## config.mk

```make
export PLATFORM = ihp-sg13g2
export DESIGN_NAME = cmp_result_monitor
export DESIGN_NICKNAME = d
export VERILOG_FILES = /design/src/rtl/cmp_result_monitor_pkg.sv /design/src/rtl/cmp_event_counter.sv /design/src/rtl/cmp_result_monitor.sv
export SDC_FILE = /design/constraint.sdc
export NUM_CORES = 1
export LEC_CHECK = 0
export BUFFER_PORTS_ARGS = -buffer_cell sg13g2_buf_2
export CAP_MARGIN = 20
export CORE_MARGIN = 24
export CORE_UTILIZATION = 60
export DETAILED_ROUTE_END_ITERATION = 12
export PLACE_DENSITY = 0.95
export SLEW_MARGIN = 20
export SYNTH_ARGS = -nofsm -noshare
export SYNTH_HDL_FRONTEND = slang
export SYNTH_SLANG_ARGS = --single-unit
```

## constraint.sdc

```tcl
create_clock -name clk -period 1.7 [get_ports clk]
set_input_delay 0.34 -clock clk [delete_from_list [all_inputs] [get_ports clk]]
set_output_delay 0.34 -clock clk [all_outputs]
set_load 0.03 [all_outputs]
```

## src/rtl/cmp_result_monitor_pkg.sv

```systemverilog
// Shared encodings for cmp_result_monitor: lock FSM states and comparator flag triples.
package cmp_result_monitor_pkg;

  localparam logic [1:0] SEARCH = 2'd0;
  localparam logic [1:0] TRACK  = 2'd1;
  localparam logic [1:0] LOCKED = 2'd2;

  // Flag triples ordered {A_greater, A_equal, A_less}
  localparam logic [2:0] GT = 3'b100;
  localparam logic [2:0] EQ = 3'b010;
  localparam logic [2:0] LT = 3'b001;

  function automatic logic is_one_hot3(input logic [2:0] f);
    return (f == GT) || (f == EQ) || (f == LT);
  endfunction

endpackage

```

## src/rtl/cmp_event_counter.sv

```systemverilog
// Event counter with synchronous clear; wraps by default, saturates when
// CMP_RESULT_MONITOR_SAT_EN is defined.
module cmp_event_counter #(
  parameter int CNT_W = 8
) (
  input  logic             i_clk,
  input  logic             i_clr,
  input  logic             i_inc,
  output logic [CNT_W-1:0] o_count
);

  localparam logic [CNT_W-1:0] ONE = {{(CNT_W-1){1'b0}}, 1'b1};
  localparam logic [CNT_W-1:0] MAX = {CNT_W{1'b1}};

  logic [CNT_W-1:0] r_count;

  // Count accepted events; clear has priority
  always_ff @(posedge i_clk) begin
    if (i_clr) begin
      r_count <= '0;
    end else if (i_inc) begin
`ifdef CMP_RESULT_MONITOR_SAT_EN
      if (r_count != MAX) begin
        r_count <= r_count + ONE;
      end
`else
      r_count <= r_count + ONE;
`endif
    end
  end

  assign o_count = r_count;

endmodule

```

## src/rtl/cmp_result_monitor.sv

```systemverilog
// Consumer of comparator flag triples: per-outcome counters, equal-run lock FSM
// and malformed-triple error pulse. Optional macro: CMP_RESULT_MONITOR_SAT_EN.
import cmp_result_monitor_pkg::*;

module cmp_result_monitor #(
  parameter int CNT_W    = 8,
  parameter int LOCK_LEN = 3
) (
  input  logic             clk,
  input  logic             rst,
  input  logic             clear,
  input  logic             in_valid,
  output logic             in_ready,
  input  logic             A_greater,
  input  logic             A_equal,
  input  logic             A_less,
  output logic [CNT_W-1:0] gt_count,
  output logic [CNT_W-1:0] eq_count,
  output logic [CNT_W-1:0] lt_count,
  output logic             lock,
  output logic             err
);

  localparam logic [3:0] LOCK_LEN_4 = LOCK_LEN[3:0];

  logic [2:0] w_flags;
  logic       w_accept;
  logic       w_valid_triple;
  logic       w_clr;
  logic [1:0] w_state_nxt;
  logic [3:0] w_run_nxt;
  logic [1:0] r_state;
  logic [3:0] r_run;
  logic       r_lock;
  logic       r_err;

  assign in_ready       = ~clear & ~rst;
  assign w_flags        = {A_greater, A_equal, A_less};
  assign w_accept       = in_valid & in_ready;
  assign w_valid_triple = is_one_hot3(w_flags);
  assign w_clr          = rst | clear;

  cmp_event_counter #(.CNT_W(CNT_W)) u_gt_cnt (
    .i_clk   (clk),
    .i_clr   (w_clr),
    .i_inc   (w_accept & (w_flags == GT)),
    .o_count (gt_count)
  );

  cmp_event_counter #(.CNT_W(CNT_W)) u_eq_cnt (
    .i_clk   (clk),
    .i_clr   (w_clr),
    .i_inc   (w_accept & (w_flags == EQ)),
    .o_count (eq_count)
  );

  cmp_event_counter #(.CNT_W(CNT_W)) u_lt_cnt (
    .i_clk   (clk),
    .i_clr   (w_clr),
    .i_inc   (w_accept & (w_flags == LT)),
    .o_count (lt_count)
  );

  // Lock FSM next state: any accepted non-equal or malformed triple restarts the search
  always_comb begin
    w_state_nxt = r_state;
    w_run_nxt   = r_run;
    if (w_accept) begin
      if (w_flags == EQ) begin
        case (r_state)
          SEARCH: begin
            w_run_nxt   = 4'd1;
            w_state_nxt = (LOCK_LEN_4 == 4'd1) ? LOCKED : TRACK;
          end
          TRACK: begin
            w_run_nxt   = r_run + 4'd1;
            w_state_nxt = ((r_run + 4'd1) == LOCK_LEN_4) ? LOCKED : TRACK;
          end
          LOCKED: begin
            w_run_nxt   = LOCK_LEN_4;
            w_state_nxt = LOCKED;
          end
          default: begin
            w_run_nxt   = 4'd0;
            w_state_nxt = SEARCH;
          end
        endcase
      end else begin
        w_run_nxt   = 4'd0;
        w_state_nxt = SEARCH;
      end
    end else begin
      w_run_nxt   = r_run;
      w_state_nxt = r_state;
    end
  end

  // State, lock and error registers; clear behaves exactly like reset
  always_ff @(posedge clk) begin
    if (w_clr) begin
      r_state <= SEARCH;
      r_run   <= 4'd0;
      r_lock  <= 1'b0;
      r_err   <= 1'b0;
    end else begin
      r_state <= w_state_nxt;
      r_run   <= w_run_nxt;
      r_lock  <= (w_state_nxt == LOCKED);
      r_err   <= w_accept & ~w_valid_triple;
    end
  end

  assign lock = r_lock;
  assign err  = r_err;

endmodule

```

## ihp-sg13g2_excerpts/config.mk

```make
# Excerpt of ihp-sg13g2/config.mk
# The design's config.mk overrides what is set with ?=.
export DONT_USE_CELLS += \
sg13g2_lgcp_1 \
sg13g2_sighold \
sg13g2_slgcp_1 \
sg13g2_dfrbp_2
export MIN_ROUTING_LAYER    ?= Metal2
export MAX_ROUTING_LAYER    ?= Metal5
```

## ihp-sg13g2_excerpts/tech.lef

```lef
# Excerpt of ihp-sg13g2/lef/sg13g2_tech.lef
LAYER Metal1
  TYPE ROUTING ;
  DIRECTION HORIZONTAL ;
  PITCH 0.42 ;
  WIDTH 0.16 ;
END Metal1
LAYER Metal2
  TYPE ROUTING ;
  DIRECTION VERTICAL ;
  PITCH 0.48 ;
  WIDTH 0.20 ;
END Metal2
LAYER Metal3
  TYPE ROUTING ;
  DIRECTION HORIZONTAL ;
  PITCH 0.42 ;
  WIDTH 0.20 ;
END Metal3
LAYER Metal4
  TYPE ROUTING ;
  DIRECTION VERTICAL ;
  PITCH 0.48 ;
  WIDTH 0.20 ;
END Metal4
LAYER Metal5
  TYPE ROUTING ;
  DIRECTION HORIZONTAL ;
  PITCH 0.42 ;
  WIDTH 0.20 ;
END Metal5
# Excerpt of ihp-sg13g2/lef/sg13g2_stdcell.lef
SITE CoreSite
  CLASS CORE ;
  SIZE 0.48 BY 3.78 ;
END CoreSite
```

## ihp-sg13g2_excerpts/setRC.tcl

```tcl
# Excerpt of ihp-sg13g2/setRC.tcl
# Resistance in kohm and capacitance in pF, per um of wire. Final timing uses extracted values instead.
set_layer_rc -layer Metal2 -resistance 2.53519E-03 -capacitance 1.69121E-04
set_layer_rc -layer Metal3 -resistance 1.54329E-03 -capacitance 1.82832E-04
set_layer_rc -layer Metal4 -resistance 6.31424E-04 -capacitance 1.66454E-04
set_layer_rc -layer Metal5 -resistance 6.84051E-04 -capacitance 8.57431E-05
set_wire_rc -signal -resistance 2.07259E-03 -capacitance 1.73072E-04
set_wire_rc -clock -resistance 2.48603E-03 -capacitance 1.44812E-04
```

## ihp-sg13g2_excerpts/cells.lib

```liberty
/* Excerpt of the cell library that the flow read, with its values unchanged. Cells: for some kinds
   of gate, the type with the most instances after synthesis of the first run. It also covers part
   of the worst setup path after synthesis of the first run. Some of that path's arcs have their
   delay table, with only the index points near the path's slews and loads. Of an arc's conditions,
   only those that set its delay on the path are kept. Everything else is left out. */
/* ihp-sg13g2/lib/sg13g2_stdcell_typ_1p20V_25C.lib */
library (sg13g2_stdcell_typ_1p20V_25C) {
  delay_model : table_lookup;
  capacitive_load_unit (1,pf);
  leakage_power_unit : "1pW";
  time_unit : "1ns";
  voltage_unit : "1V";
  nom_temperature : 25;
  nom_voltage : 1.2;
  operating_conditions (sg13g2_stdcell_typ_1p20V_25C) {
    process : 1;
    temperature : 25;
    voltage : 1.2;
  }
  lu_table_template (TIMING_DELAY_7x7ds1) {
    variable_1 : input_net_transition;
    variable_2 : total_output_net_capacitance;
  }
  cell (sg13g2_a21oi_1) {
    area : 9.072;
    cell_leakage_power : 114.477;
    pin (Y) {
      direction : "output";
      function : "!((A1*A2)+B1)";
    }
    pin (A1) {
      direction : "input";
      capacitance : 0.00301392;
      rise_capacitance : 0.00298592;
      fall_capacitance : 0.00304192;
    }
    pin (A2) {
      direction : "input";
      capacitance : 0.00304949;
      rise_capacitance : 0.00309582;
      fall_capacitance : 0.00300316;
    }
    pin (B1) {
      direction : "input";
      capacitance : 0.00287829;
      rise_capacitance : 0.0029488;
      fall_capacitance : 0.00280779;
    }
  }
  cell (sg13g2_buf_2) {
    area : 9.072;
    pin (X) {
      direction : "output";
      function : "A";
      timing () {
        related_pin : "A";
        timing_sense : positive_unate;
        timing_type : combinational;
        cell_fall (TIMING_DELAY_7x7ds1) {
          index_1 ("0.0186, 0.0966");
          index_2 ("0.001, 0.0468");
          values ( \
            "0.0610477, 0.122568", \
            "0.0973287, 0.160149" \
          );
        }
      }
    }
    pin (A) {
      direction : "input";
      capacitance : 0.00261926;
      rise_capacitance : 0.002663;
      fall_capacitance : 0.00257552;
    }
  }
  cell (sg13g2_dfrbpq_1) {
    area : 48.9888;
    cell_leakage_power : 510.516;
    pin (Q) {
      direction : "output";
      function : "IQ";
    }
    pin (CLK) {
      direction : "input";
      capacitance : 0.00276968;
      rise_capacitance : 0.00296935;
      fall_capacitance : 0.00253673;
    }
    pin (D) {
      direction : "input";
      capacitance : 0.00141962;
      rise_capacitance : 0.00140953;
      fall_capacitance : 0.00142972;
    }
    pin (RESET_B) {
      direction : "input";
      capacitance : 0.00508666;
      rise_capacitance : 0.00509659;
      fall_capacitance : 0.00507838;
    }
    ff (IQ,IQN) {
      clear : "RESET_B'";
      clocked_on : "CLK";
      next_state : "D";
    }
  }
  cell (sg13g2_mux2_1) {
    area : 18.144;
    pin (X) {
      direction : "output";
      function : "(!S*A0)+(S*A1)";
      timing () {
        related_pin : "S";
        timing_sense : negative_unate;
        timing_type : combinational;
        when : "(A0 * !A1)";
        cell_rise (TIMING_DELAY_7x7ds1) {
          index_1 ("0.0186, 0.0966");
          index_2 ("0.001, 0.0234");
          values ( \
            "0.115562, 0.184804", \
            "0.148863, 0.218209" \
          );
        }
      }
    }
    pin (A0) {
      direction : "input";
      capacitance : 0.00278055;
      rise_capacitance : 0.00282301;
      fall_capacitance : 0.00273808;
    }
    pin (A1) {
      direction : "input";
      capacitance : 0.00288461;
      rise_capacitance : 0.0029269;
      fall_capacitance : 0.00284232;
    }
    pin (S) {
      direction : "input";
      capacitance : 0.00505031;
      rise_capacitance : 0.00509659;
      fall_capacitance : 0.00500403;
    }
  }
  cell (sg13g2_nand3_1) {
    area : 9.072;
    pin (Y) {
      direction : "output";
      function : "!(A*B*C)";
      timing () {
        related_pin : "C";
        timing_sense : negative_unate;
        timing_type : combinational;
        cell_fall (TIMING_DELAY_7x7ds1) {
          index_1 ("0.174, 0.3294, 0.6408");
          index_2 ("0.001, 0.0234");
          values ( \
            "0.099889, 0.250183", \
            "0.123249, 0.295429", \
            "0.153729, 0.37037" \
          );
        }
      }
    }
    pin (A) {
      direction : "input";
      capacitance : 0.00287977;
      rise_capacitance : 0.00291574;
      fall_capacitance : 0.0028438;
    }
    pin (B) {
      direction : "input";
      capacitance : 0.00300949;
      rise_capacitance : 0.00311491;
      fall_capacitance : 0.00290407;
    }
    pin (C) {
      direction : "input";
      capacitance : 0.00297917;
      rise_capacitance : 0.00310025;
      fall_capacitance : 0.00285809;
    }
  }
  cell (sg13g2_nor2_1) {
    area : 7.2576;
    cell_leakage_power : 82.9235;
    pin (Y) {
      direction : "output";
      function : "!(A+B)";
    }
    pin (A) {
      direction : "input";
      capacitance : 0.00304068;
      rise_capacitance : 0.00301218;
      fall_capacitance : 0.00306918;
    }
    pin (B) {
      direction : "input";
      capacitance : 0.00291906;
      rise_capacitance : 0.00299277;
      fall_capacitance : 0.00284534;
    }
  }
  cell (sg13g2_or2_1) {
    area : 9.072;
    pin (X) {
      direction : "output";
      function : "(A+B)";
      timing () {
        related_pin : "A";
        timing_sense : positive_unate;
        timing_type : combinational;
        cell_fall (TIMING_DELAY_7x7ds1) {
          index_1 ("0.0186, 0.0966, 0.174");
          index_2 ("0.001, 0.0234");
          values ( \
            "0.0927283, 0.157376", \
            "0.122088, 0.187558", \
            "0.142595, 0.209748" \
          );
        }
      }
    }
    pin (A) {
      direction : "input";
      capacitance : 0.00246875;
      rise_capacitance : 0.0024593;
      fall_capacitance : 0.00247819;
    }
    pin (B) {
      direction : "input";
      capacitance : 0.00229712;
      rise_capacitance : 0.00234896;
      fall_capacitance : 0.00224527;
    }
  }
  cell (sg13g2_xnor2_1) {
    area : 14.5152;
    cell_leakage_power : 194.767;
    pin (Y) {
      direction : "output";
      function : "!(A^B)";
    }
    pin (A) {
      direction : "input";
      capacitance : 0.00562179;
      rise_capacitance : 0.00565498;
      fall_capacitance : 0.0055886;
    }
    pin (B) {
      direction : "input";
      capacitance : 0.00508831;
      rise_capacitance : 0.00510961;
      fall_capacitance : 0.00506701;
    }
  }
}
```

# Word-level counts from Yosys, hierarchy flattened
# Cells that the tools add are included.
[totals] regBits=32 in_bits=7 out_inout_bits=27 word_cells=37
[op_classes] addsub=4 n_eq_ne=7 mux=6 n_bitwise=10 reduce_logical=3
[op_table] operator="adder 8 x 1 -> 8 bit (second input constant)" count=3
[op_table] operator="case mux 4 bit (3 select lines)" count=1
[op_table] operator="bitwise AND 1 bit" count=6
[op_table] operator="2-to-1 mux 2 bit" count=3
[op_table] operator="case mux 2 bit (3 select lines)" count=1
[op_table] operator="adder 4 x 1 -> 4 bit (second input constant)" count=1
[op_table] operator="equality test 2 bit (second input constant)" count=2
[op_table] operator="equality test 4 x 2 -> 1 bit (second input constant)" count=1
[op_table] operator="2-to-1 mux 4 bit" count=1
[op_table] operator="equality test 3 x 1 -> 1 bit (second input constant)" count=1
[op_table] operator="equality test 3 x 2 -> 1 bit (second input constant)" count=1
[op_table] operator="equality test 3 bit (second input constant)" count=1
[op_table] operator="NOT 1 bit" count=3
[op_table] operator="equality test 2 x 1 -> 1 bit (second input constant)" count=1
[op_table] operator="logical NOT 2 bit" count=1
[op_table] operator="logical OR 1 bit" count=2
[op_table] operator="bitwise OR 1 bit" count=1

# Logic depth before layout (Yosys ltp)
# Gate-level depths: netlist of the first run.
[logic_depth] ltp_word=7 mapped_depth=6 ltp_nobuf=4

# By module
# Synthesis of the first run repeated with hierarchy kept, for this count alone.
[unflattened] cells_unflattened=173 area_unflattened_um2=2939.3
[by_module_without_submodules] mod="cmp_event_counter" n_inst=3 cells_per_inst=37 area_per_inst_um2=684.0 seq_area_each_um2=391.9
[by_module_without_submodules] mod="cmp_result_monitor" n_inst=1 cells_per_inst=62 area_per_inst_um2=887.2 seq_area_each_um2=391.9

# Worst setup path after synthesis of the first run
# No wires, ideal clock.
[synth_timing] path_type="input to register" startpoint="input clear" endpoint="register u_lt_cnt.r_count[7], in the netlist u_lt_cnt.o_count[7]" setup_time_ns=0.118 arrival_time_ns=1.018 required_time_ns=1.582 path_slack_ns=0.564 cell_stages=5 n_path_buf=1 path_cell_list="or2_1 -> buf_2 -> nor4_2 -> nand3_1 -> mux2_1"
[synth_between] elab_chain_cells=4 elab_cells_between_ends=5 classes_between="bitwise: 5"
[synth_rtl] element="from (decl)" line="cmp_result_monitor.sv:11" text="input logic clear,"
[synth_rtl] element="NOT 1 bit" line="cmp_result_monitor.sv:37" text="assign in_ready = ~clear & ~rst;"
[synth_rtl] element="bitwise AND 1 bit" line="cmp_result_monitor.sv:37"
[synth_rtl] element="bitwise AND 1 bit" line="cmp_result_monitor.sv:39" text="assign w_accept = in_valid & in_ready;"
[synth_rtl] element="bitwise AND 1 bit" line="cmp_result_monitor.sv:60" text=".i_inc (w_accept & (w_flags == LT)),"
[synth_rtl] element="to (signal assigned)" line="cmp_event_counter.sv:27" text="r_count <= r_count + ONE;"
[synth_rtl] element="to (decl)" line="cmp_event_counter.sv:15" text="logic [CNT_W-1:0] r_count;"
# Several ways; a longest one is shown, not always the timed one.
# A chain may end at the register's enable or synchronous reset.

# Worst setup path after layout of the first run
[layout_timing] startpoint="input clear" endpoint="register u_lt_cnt.r_count[2], in the netlist u_lt_cnt.o_count[2]"
# Same word-level chain as after synthesis.

# Use of the excerpt's cells after synthesis of the first run
[synth_cells_by_type] cell="dfrbpq_1" count=32 area_um2=1567.6
[synth_cells_by_type] cell="nor2_1" count=22 area_um2=159.7
[synth_cells_by_type] cell="xnor2_1" count=16 area_um2=232.2
[synth_cells_by_type] cell="a21oi_1" count=12 area_um2=108.9
[synth_cells_by_type] cell="nand3_1" count=10 area_um2=90.7
[synth_cells_by_type] cell="mux2_1" count=2 area_um2=36.3
[synth_cells_by_type] cell="buf_2" count=2 area_um2=18.1
[synth_cells_by_type] cell="or2_1" count=2 area_um2=18.1
[synth_cells_by_type] cell="types not in the excerpt (18)" count=89 area_um2=838.2
[synth_cells_by_type] cell="total" count=187 area_um2=3069.9

# Cell delays on the worst setup path before layout of the first run
# No wires, ideal clock.
[synth_launch] path_type="input to register" input_arrival_ns=0.3400
[synth_arcs] cell="or2_1" arc="A->X" edges="fall->fall" in_slew_ns=0.0000 load_pF=0.0026 arc_delay_ns=0.0903
[synth_arcs] cell="buf_2" arc="A->X" edges="fall->fall" in_slew_ns=0.0265 load_pF=0.0317 arc_delay_ns=0.1060
[synth_arcs] cell="nor4_2" arc="A->Y" edges="fall->rise" in_slew_ns=0.0603 load_pF=0.0142 arc_delay_ns=0.2039
[synth_arcs] cell="nand3_1" arc="C->Y" edges="rise->fall" in_slew_ns=0.1906 load_pF=0.0050 arc_delay_ns=0.1297
[synth_arcs] cell="mux2_1" arc="S->X" edges="fall->rise" in_slew_ns=0.0928 load_pF=0.0014 arc_delay_ns=0.1485
[synth_path_end] arrival_time_ns=1.0184 required_time_ns=1.5822 path_slack_ns=0.5639

==> results of run 1 <==
-- cell usage in the layout (no fill, tap or decap), types with 2 or more instances in the layout --
cell      instances
nand2_1           7
or2_1             2
nor4_1           12
nand4_1           5
mux2_1            2
nor4_2            2
inv_1            12
dfrbpq_1         32
buf_2            33
or3_1             5
nor3_1            7
nand3b_1          2
a22oi_1           2
nand3_1          10
buf_1            13
xnor2_1          16
nand2b_1          9
a21oi_1          12
o21ai_1          10
nor2_1           22
a21o_1            2
buf_4             9
tiehi            32
and2_1            2
-- synthesized netlist by cell type --
cell      number
a21o_1         2
a21oi_1       12
a221oi_1       1
a22oi_1        2
and2_1         2
buf_1          8
buf_2          2
dfrbpq_1      32
inv_1         12
mux2_1         2
nand2_1        7
nand2b_1       9
nand3_1       10
nand3b_1       2
nand4_1        5
nor2_1        22
nor2b_1        1
nor3_1         7
nor4_1        12
nor4_2         2
o21ai_1       10
or2_1          2
or3_1          5
or4_1          1
tiehi          1
xnor2_1       16
-- per-layer routing --
layer   up-vias  GRT usage  wire length, µm
Metal1      795          -                -
Metal2      608      0.160             2950
Metal3       50     0.0818             2270
Metal4        2    0.00133              349
Metal5        -          0                8
-- sequential cells by signal (all words and copies together), names as in the netlist --
register / cells
r_run: 4
lock: 1
r_state: 2
err: 1
u_gt_cnt.o_count: 8
u_lt_cnt.o_count: 8
u_eq_cnt.o_count: 8
-- power by group through the flow --
| stage | Clock, mW | Sequential [mW] | Combinational (mW) |
|---|---|---|---|
| after floorplan | 0 | 1.03 | 0.0330 |
| after global placement | 0 | 1.03 | 0.0500 |
| after detailed placement | 0 | 1.03 | 0.0512 |
| after CTS | 0.373 | 1.02 | 0.0514 |
| after global routing | 0.403 | 1.02 | 0.0598 |
| final | 0.356 | 1.02 | 0.0528 |
-- cells by family (layout without fill, tap and decap cells) --
group	count (synthesis)	in the layout
compound gates	27	27
xor+xnor	16	16
buf+inv	22	67
flops	32	32
mux	2	2
other cells	1	32
simple gates	87	87
-- through the flow --
step	worst slack, ns	hold slack, ns	instances	area, µm²	utilization
5_1_grt	0.490	0.347	263	3740	0.769
3_3_place_gp	0.360	0.309	254	3610	0.742
4_1_cts	0.547	0.328	263	3740	0.769
2_1_floorplan	0.564	0.294	218	3290	-
3_5_place_dp	0.322	0.315	254	3610	0.742
6_report	0.538	0.324	263	3740	0.769
-- path summary, 6_finish.rpt --
check / startpoint / end / slack, ns / cells past startpoint
max: clear / u_lt_cnt.o_count[2] / 0.54 / 7
min: r_run[3] / r_run[3] / 0.32 / 2
max reg2reg: u_gt_cnt.o_count[0] / u_gt_cnt.o_count[7] / 0.62 / 4
min reg2reg: r_run[3] / r_run[3] / 0.32 / 2
-- layout make-up --
cell class	instances	area (µm²)
tie cells	32	232
flip-flops and latches	32	1570
inverters	12	65.3
clock buffers	9	131
repair buffers	46	394
fillers	213	1120
multi-input cells	132	1350
-- worst register-to-register path, stage by stage (launching register included) --
cell and delay (ns):
dfrbpq_1 0.21, nand3b_1 0.21, nor4_2 0.29, nand4_1 0.17, a21oi_1 0.09
==> impl_metrics.yaml, run 1 <==
outcome:
  status: "complete, no violations"
global_routing:
  grtUsageTotal: 0.0583
  grt_pass1_wl_um: 9090
  overflow: 0
  grt_pass1_vias: 1534
  grt_max_degree: 9
  antenna_found_initial: 0
routing:
  vias: 1455
  first_pass_iters: 4
  drt_wl_total_um: 5580
  via_per_inst: 5.53
  drt_iter0_drc: 148
  wl_per_cell_um: 21.2
  ant_nets: 0
  drc: 0
setup_path:
  critical_path_buf_inv_count: 3
  start_kind: "input pin"
  end_kind: "register"
  critPathArrivalTime_ns: 1.26
  critPathMostFrequentCell: "buf_1"
  critPathTopFamily: "simple AND/OR/NAND/NOR gates"
  cp_cell_sequence: "buf_2 -> or2_1 -> buf_1 -> buf_1 -> nor4_1 -> xnor2_1 -> nor2_1"
  cpPeakStageDelay_ns: 0.23
  slowest_stage: "nor4_1"
  cp_data_required_time_ns: 1.79
  worstSetupPathType: "input pin to register"
  cp_max_fo: 7
clock_tree:
  clock_latency_ns: 0.21
  cts.reportedPaths.clkPinSlew_ns: 0.04
  cts-root-buf: "buf_4"
  clkSinkCount: 32
  numCtsBuffers: 9
  cts_resized: 0
  cts_setup_buffers: 0
  hold_buffers: 0
  htreeDepth: 3
  cts_tree: "done"
  clockBufferDepth: 2
sta:
  clock_skew_ns: 0.00429
  min_period_ns: 1.16
  fanout_violations: 0
  hold_viol: 0
  slew_viol_final: 0
  worst_pin_slew_ns: 0.270
  tns_ns: 0
  relSlewSlack: 0.892
  rsz0062_at_grt: "no"
  fmax_mhz: 861
  finalSetupViolCount: 0
  post-route-period-util: 0.683
logic_synthesis:
  synth_compound_area_frac: 0.0851
  synth_top_area_frac: 0.511
  ys_seq_area_frac: 0.511
  synthTopCellsByArea: "dfrbpq_1 51%, xnor2_1 7.6%, nor2_1 5.2%"
  synth_area_um2: 3070
  yosysTopAreaCell: "dfrbpq_1"
  synthMuxAreaShare: 0.0118
  synth_xor_area_frac: 0.0757
  synth-seq-cells: 32
  synth_cell_type_count: 26
  synth.avg_cell_area_um2: 16.4
  synthSimpleGateAreaFrac: 0.268
  yosys_warnings: 1
  netlist_instances: 187
  synth_comb_area_leader: "simple AND/OR/NAND/NOR gates"
die:
  start_util: 0.631
  nWellTaps: 0
  die_area_um2: 14300
  coreArea_um2: 4870
  die_height_um: 120
  chipWidth_um: 120
  io_pins: 34
  num_rows: 18
power_and_ir_drop:
  switching_power_uw: 202
  seqPwrFrac: 0.714
  p_total_mw: 1.43
  combinationalPowerShare: 0.037
  p_sw_frac: 0.141
  p_per_area_nw_per_um2: 382
  p_clk_frac: 0.249
  vdd_drop_max_uv: 1650
  intPower_mw: 1.23
  leakagePower_nw: 87.0
placement:
  gp_congestion: 0.508
  place_hpwl_um: 4310
  portBuffers: 33
cells_and_area:
  drive_gt1_frac: 0.167
  area_delta_synth_final_pct: 21.9
  diodes: 0
  fin_nets: 272
worst_hold_path:
  hp-class: "register to register"
job:
  maxCapViolCount: 0
(Power assumes the default switching activity.)
==> inputs of run 2 (changes only) <==
--- a/config.mk
+++ b/config.mk
@@ -8,9 +8,9 @@
 export BUFFER_PORTS_ARGS = -buffer_cell sg13g2_buf_2
 export CAP_MARGIN = 20
 export CORE_MARGIN = 24
-export CORE_UTILIZATION = 60
+export CORE_UTILIZATION = 55
 export DETAILED_ROUTE_END_ITERATION = 12
-export PLACE_DENSITY = 0.95
+export PLACE_DENSITY = 0.89
 export SLEW_MARGIN = 20
 export SYNTH_ARGS = -nofsm -noshare
 export SYNTH_HDL_FRONTEND = slang
==> constraint.sdc (replaced) <==
create_clock -name clk -period 1.09 [get_ports clk]
set_input_delay 0.218 -clock clk [delete_from_list [all_inputs] [get_ports clk]]
set_output_delay 0.218 -clock clk [all_outputs]
set_load 0.03 [all_outputs]
==> run 2 against run 1 <==
- global-route usage is 0.35 points lower
- largest cell class unchanged
- clock power is 58% higher
- combinational power is 73% higher
- power is 57% higher
- sequential power is 56% higher
- clock skew is 0.00081 ns lower
- register-to-register slack worse by 0.52 ns
- largest power group unchanged
- utilization is 4.1 points lower
- via count is 4.5% higher
==> impl_metrics.yaml, run 2 (synthesized netlist as in run 1, its figures left out) <==
global_routing:
  antenna_found_initial: 0
  grt_max_degree: 9
  overflow: 0
  grt_pass1_vias: 1539
  grtUsageTotal: 0.0547
  grt_pass1_wl_um: 9460
job:
  maxCapViolCount: 0
clock_tree:
  clkSinkCount: 32
  htreeDepth: 3
  cts-root-buf: "buf_4"
  clock_latency_ns: 0.22
  numCtsBuffers: 9
  cts_setup_buffers: 0
  cts_resized: 0
  clockBufferDepth: 2
  hold_buffers: 0
  cts.reportedPaths.clkPinSlew_ns: 0.03
  cts_tree: "done"
routing:
  via_per_inst: 5.45
  drt_wl_total_um: 5770
  wl_per_cell_um: 20.7
  vias: 1520
  first_pass_iters: 4
  drt_iter0_drc: 93
  drc: 0
  ant_nets: 0
sta:
  slew_viol_final: 0
  worst_pin_slew_ns: 0.227
  fanout_violations: 0
  post-route-period-util: 0.948
  fmax_mhz: 968
  rsz0062_at_grt: "no"
  hold_viol: 0
  finalSetupViolCount: 0
  clock_skew_ns: 0.00348
  min_period_ns: 1.03
  relSlewSlack: 0.909
setup_path:
  rrSetupSlack_ns: 0.10
  cp_cell_sequence: "buf_2 -> or2_1 -> buf_4 -> buf_1 -> inv_1 -> buf_2"
  end_kind: "output port"
  cpPeakStageDelay_ns: 0.17
  worstRegToRegCells: 5
  cp_max_fo: 7
  start_kind: "input pin"
  critical_path.reg2reg.startpoint: "u_eq_cnt.o_count[2]"
  cp_data_required_time_ns: 0.87
  critPathMostFrequentCell: "buf_2"
  critPathArrivalTime_ns: 0.82
  worstReg2RegEnd: "u_eq_cnt.o_count[6]"
  critical_path_buf_inv_count: 5
  worstSetupPathType: "input pin to output port"
  slowest_stage: "or2_1"
  critPathTopFamily: "buffers and inverters"
cells_and_area:
  fin_nets: 288
  final_cell_mix: "33 x buf_2, 32 x tiehi, 30 x dfrbpq_1"
  final_core_util: 0.728
  area_delta_synth_final_pct: 26.8
  drive_gt1_frac: 0.176
  diodes: 0
  final_common_cell: "buf_2"
power_and_ir_drop:
  seqPwrFrac: 0.709
  combinationalPowerShare: 0.041
  p_total_mw: 2.24
  p_clk_frac: 0.250
  p_sw_frac: 0.144
  vdd_drop_max_uv: 4440
  switching_power_uw: 324
  p_per_area_nw_per_um2: 577
  intPower_mw: 1.92
  leakagePower_nw: 105
outcome:
  status: "complete, no violations"
die:
  start_util: 0.575
  num_rows: 19
  chipWidth_um: 123
  coreArea_um2: 5340
  io_pins: 34
  nWellTaps: 0
  die_area_um2: 15100
  die_height_um: 123
placement:
  place_hpwl_um: 4600
  gp_congestion: 0.496
  portBuffers: 33
worst_hold_path:
  hold_depth: 3
  hp-class: "input pin to register"
  hold_end: "err"
  holdCritStartpoint: "A_equal"
-- run 2: worst min-delay path, stage by stage --
cell    delay (ns)
buf_2         0.07
nor3_1        0.09
nor4_1        0.06
-- run 2: area by class of cell --
class                      instances  area [µm²]
clock buffer                       9         131
tie                               32         232
multi-input combinational        132        1360
inverter                          12        65.3
sequential                        32        1570
fill                             268        1450
timing repair buffer              62         533
-- run 2: power by group through the flow --
stage                     clock (mW)  sequential, mW  combinational, mW
after floorplan                    0            1.61             0.0514
after global placement             0            1.61             0.0840
after detailed placement           0            1.61             0.0861
after CTS                      0.578            1.59             0.0865
after global routing           0.628            1.59              0.102
final                          0.561            1.59             0.0911
-- run 2: per-layer routing --
metal   vias up  global-route usage  wire length, µm
Metal1      826                   -                -
Metal2      659               0.155             3310
Metal3       35              0.0733             2310
Metal4        0            0.000300              161
Metal5        -                   0                0
-- run 2: worst max path at each step --
stage / end / depth (start not counted) / startpoint
3_5_place_dp: u_lt_cnt.o_count[2] / 6 / clear
6_report: in_ready / 6 / clear
2_1_floorplan: u_lt_cnt.o_count[7] / 4 / u_lt_cnt.o_count[0]
3_3_place_gp: u_lt_cnt.o_count[2] / 6 / clear
4_1_cts: in_ready / 6 / clear
5_1_grt: u_eq_cnt.o_count[6] / 5 / u_eq_cnt.o_count[2]
-- run 2: per-stage QoR --
stage / instances / setup WS (ns) / hold WS (ns) / instance area, µm² / TNS, ns
floorplan: 218 / 0.0184 / 0.294 / 3290 / 0
global placement: 270 / 0.00680 / 0.302 / 3740 / 0
detailed placement: 270 / -0.0484 / 0.320 / 3740 / -0.119
CTS: 279 / 0.00304 / 0.254 / 3870 / 0
global route: 279 / 0.00861 / 0.266 / 3890 / 0
finish: 279 / 0.0566 / 0.255 / 3890 / 0
==> inputs of run 3 (changes only) <==
--- a/config.mk
+++ b/config.mk
@@ -10,8 +10,10 @@
 export CORE_MARGIN = 24
 export CORE_UTILIZATION = 55
 export DETAILED_ROUTE_END_ITERATION = 12
+export MAX_ROUTING_LAYER = Metal4
 export PLACE_DENSITY = 0.89
 export SLEW_MARGIN = 20
 export SYNTH_ARGS = -nofsm -noshare
 export SYNTH_HDL_FRONTEND = slang
 export SYNTH_SLANG_ARGS = --single-unit
+export TNS_END_PERCENT = 5
==> run 3 against run 2 <==
- combinational power hardly changed
- cell area unchanged
- critical path depth stayed put
- largest power group unchanged
- clock-buffer cell count did not move
- power about the same
- fmax about the same
- flip-flop and latch count unchanged
- cell count unchanged
- worst setup slack improved by 0.00096 ns
==> impl_metrics.yaml, run 3 (synthesized netlist as in run 1, its figures left out) <==
die:
  num_rows: 19
  start_util: 0.575
  chipWidth_um: 123
  coreArea_um2: 5340
  die_height_um: 123
  io_pins: 34
  nWellTaps: 0
  die_area_um2: 15100
global_routing:
  grt_max_degree: 9
  grt_pass1_vias: 1540
  grtUsageTotal: 0.0759
  grt_pass1_wl_um: 9500
  antenna_found_initial: 0
  overflow: 0
routing:
  drt_iter0_drc: 130
  wl_per_cell_um: 20.7
  drc: 0
  ant_nets: 0
  first_pass_iters: 4
  via_per_inst: 5.39
  drt_wl_total_um: 5790
  vias: 1503
sta:
  clock_skew_ns: 0.00306
  worst_pin_slew_ns: 0.228
  finalSetupViolCount: 0
  fanout_violations: 0
  post-route-period-util: 0.947
  fmax_mhz: 969
  tns_ns: 0
  fin_hold_ws_ns: 0.255
  rsz0062_at_grt: "no"
  slew_viol_final: 0
  hold_viol: 0
  relSlewSlack: 0.909
  min_period_ns: 1.03
placement:
  place_hpwl_um: 4600
  gp_congestion: 0.612
  portBuffers: 33
cells_and_area:
  fin_nets: 288
  final_cell_mix: "33 x buf_2, 32 x tiehi, 30 x dfrbpq_1"
  final_common_cell: "buf_2"
  area_delta_synth_final_pct: 26.8
  diodes: 0
  drive_gt1_frac: 0.176
clock_tree:
  cts_resized: 0
  htreeDepth: 3
  hold_buffers: 0
  numCtsBuffers: 9
  cts.reportedPaths.clkPinSlew_ns: 0.04
  cts-root-buf: "buf_4"
  cts_setup_buffers: 0
  clock_latency_ns: 0.22
  cts_tree: "done"
  clkSinkCount: 32
  clockBufferDepth: 2
setup_path:
  cp_max_fo: 7
  end_kind: "output port"
  worstSetupPathType: "input pin to output port"
  start_kind: "input pin"
  critPathArrivalTime_ns: 0.81
  cp_data_required_time_ns: 0.87
outcome:
  status: "complete, no violations"
job:
  maxCapViolCount: 0
power_and_ir_drop:
  leakagePower_nw: 105
  vdd_drop_max_uv: 4440
  p_per_area_nw_per_um2: 577
worst_hold_path:
  hp-class: "input pin to register"
## run 3: where the power goes
part,total (mW),switching (mW),internal (mW)
logic,0.0909,0.0626,0.0282
clock network,0.562,0.261,0.301
registers,1.59,0.00132,1.59
## run 3: layout make-up
class	instances	area [µm²]
Timing Repair Buffer	62	533
Sequential cell	32	1570
Inverter	12	65.3
Clock buffer	9	131
Tie cell	32	232
Multi-Input combinational cell	132	1360
Fill cell	268	1450
## run 3: final timing paths
kind	slack, ns	endpoint	depth (start not counted)	start
max	0.06	in_ready	6	clear
min	0.25	err	3	A_equal
max reg2reg	0.10	u_eq_cnt.o_count[6]	5	u_eq_cnt.o_count[2]
min reg2reg	0.32	u_eq_cnt.o_count[7]	2	u_eq_cnt.o_count[7]
## run 3: critical path, cell delays in order
cell and delay, ns:
buf_2 0.06, or2_1 0.17, buf_4 0.12, buf_1 0.09, inv_1 0.05, buf_2 0.11
## run 3: per-stage QoR
stage | std cells | setup WS, ns | cell area [µm²] | util | power, mW
final | 279 | 0.0575 | 3890 | 0.728 | 2.24
after floorplan | 218 | 0.0184 | 3290 | - | 1.66
after global placement | 270 | 0.00680 | 3740 | 0.699 | 1.69
after detailed placement | 270 | -0.0484 | 3740 | 0.699 | 1.70
after CTS | 279 | 0.00304 | 3870 | 0.724 | 2.26
after global routing | 279 | 0.00845 | 3890 | 0.728 | 2.32
## run 3: routing by layer
layer	wire [µm]	global-route usage
Metal4	182	0
Metal5	0	-
Metal2	3310	0.155
Metal3	2290	0.0731
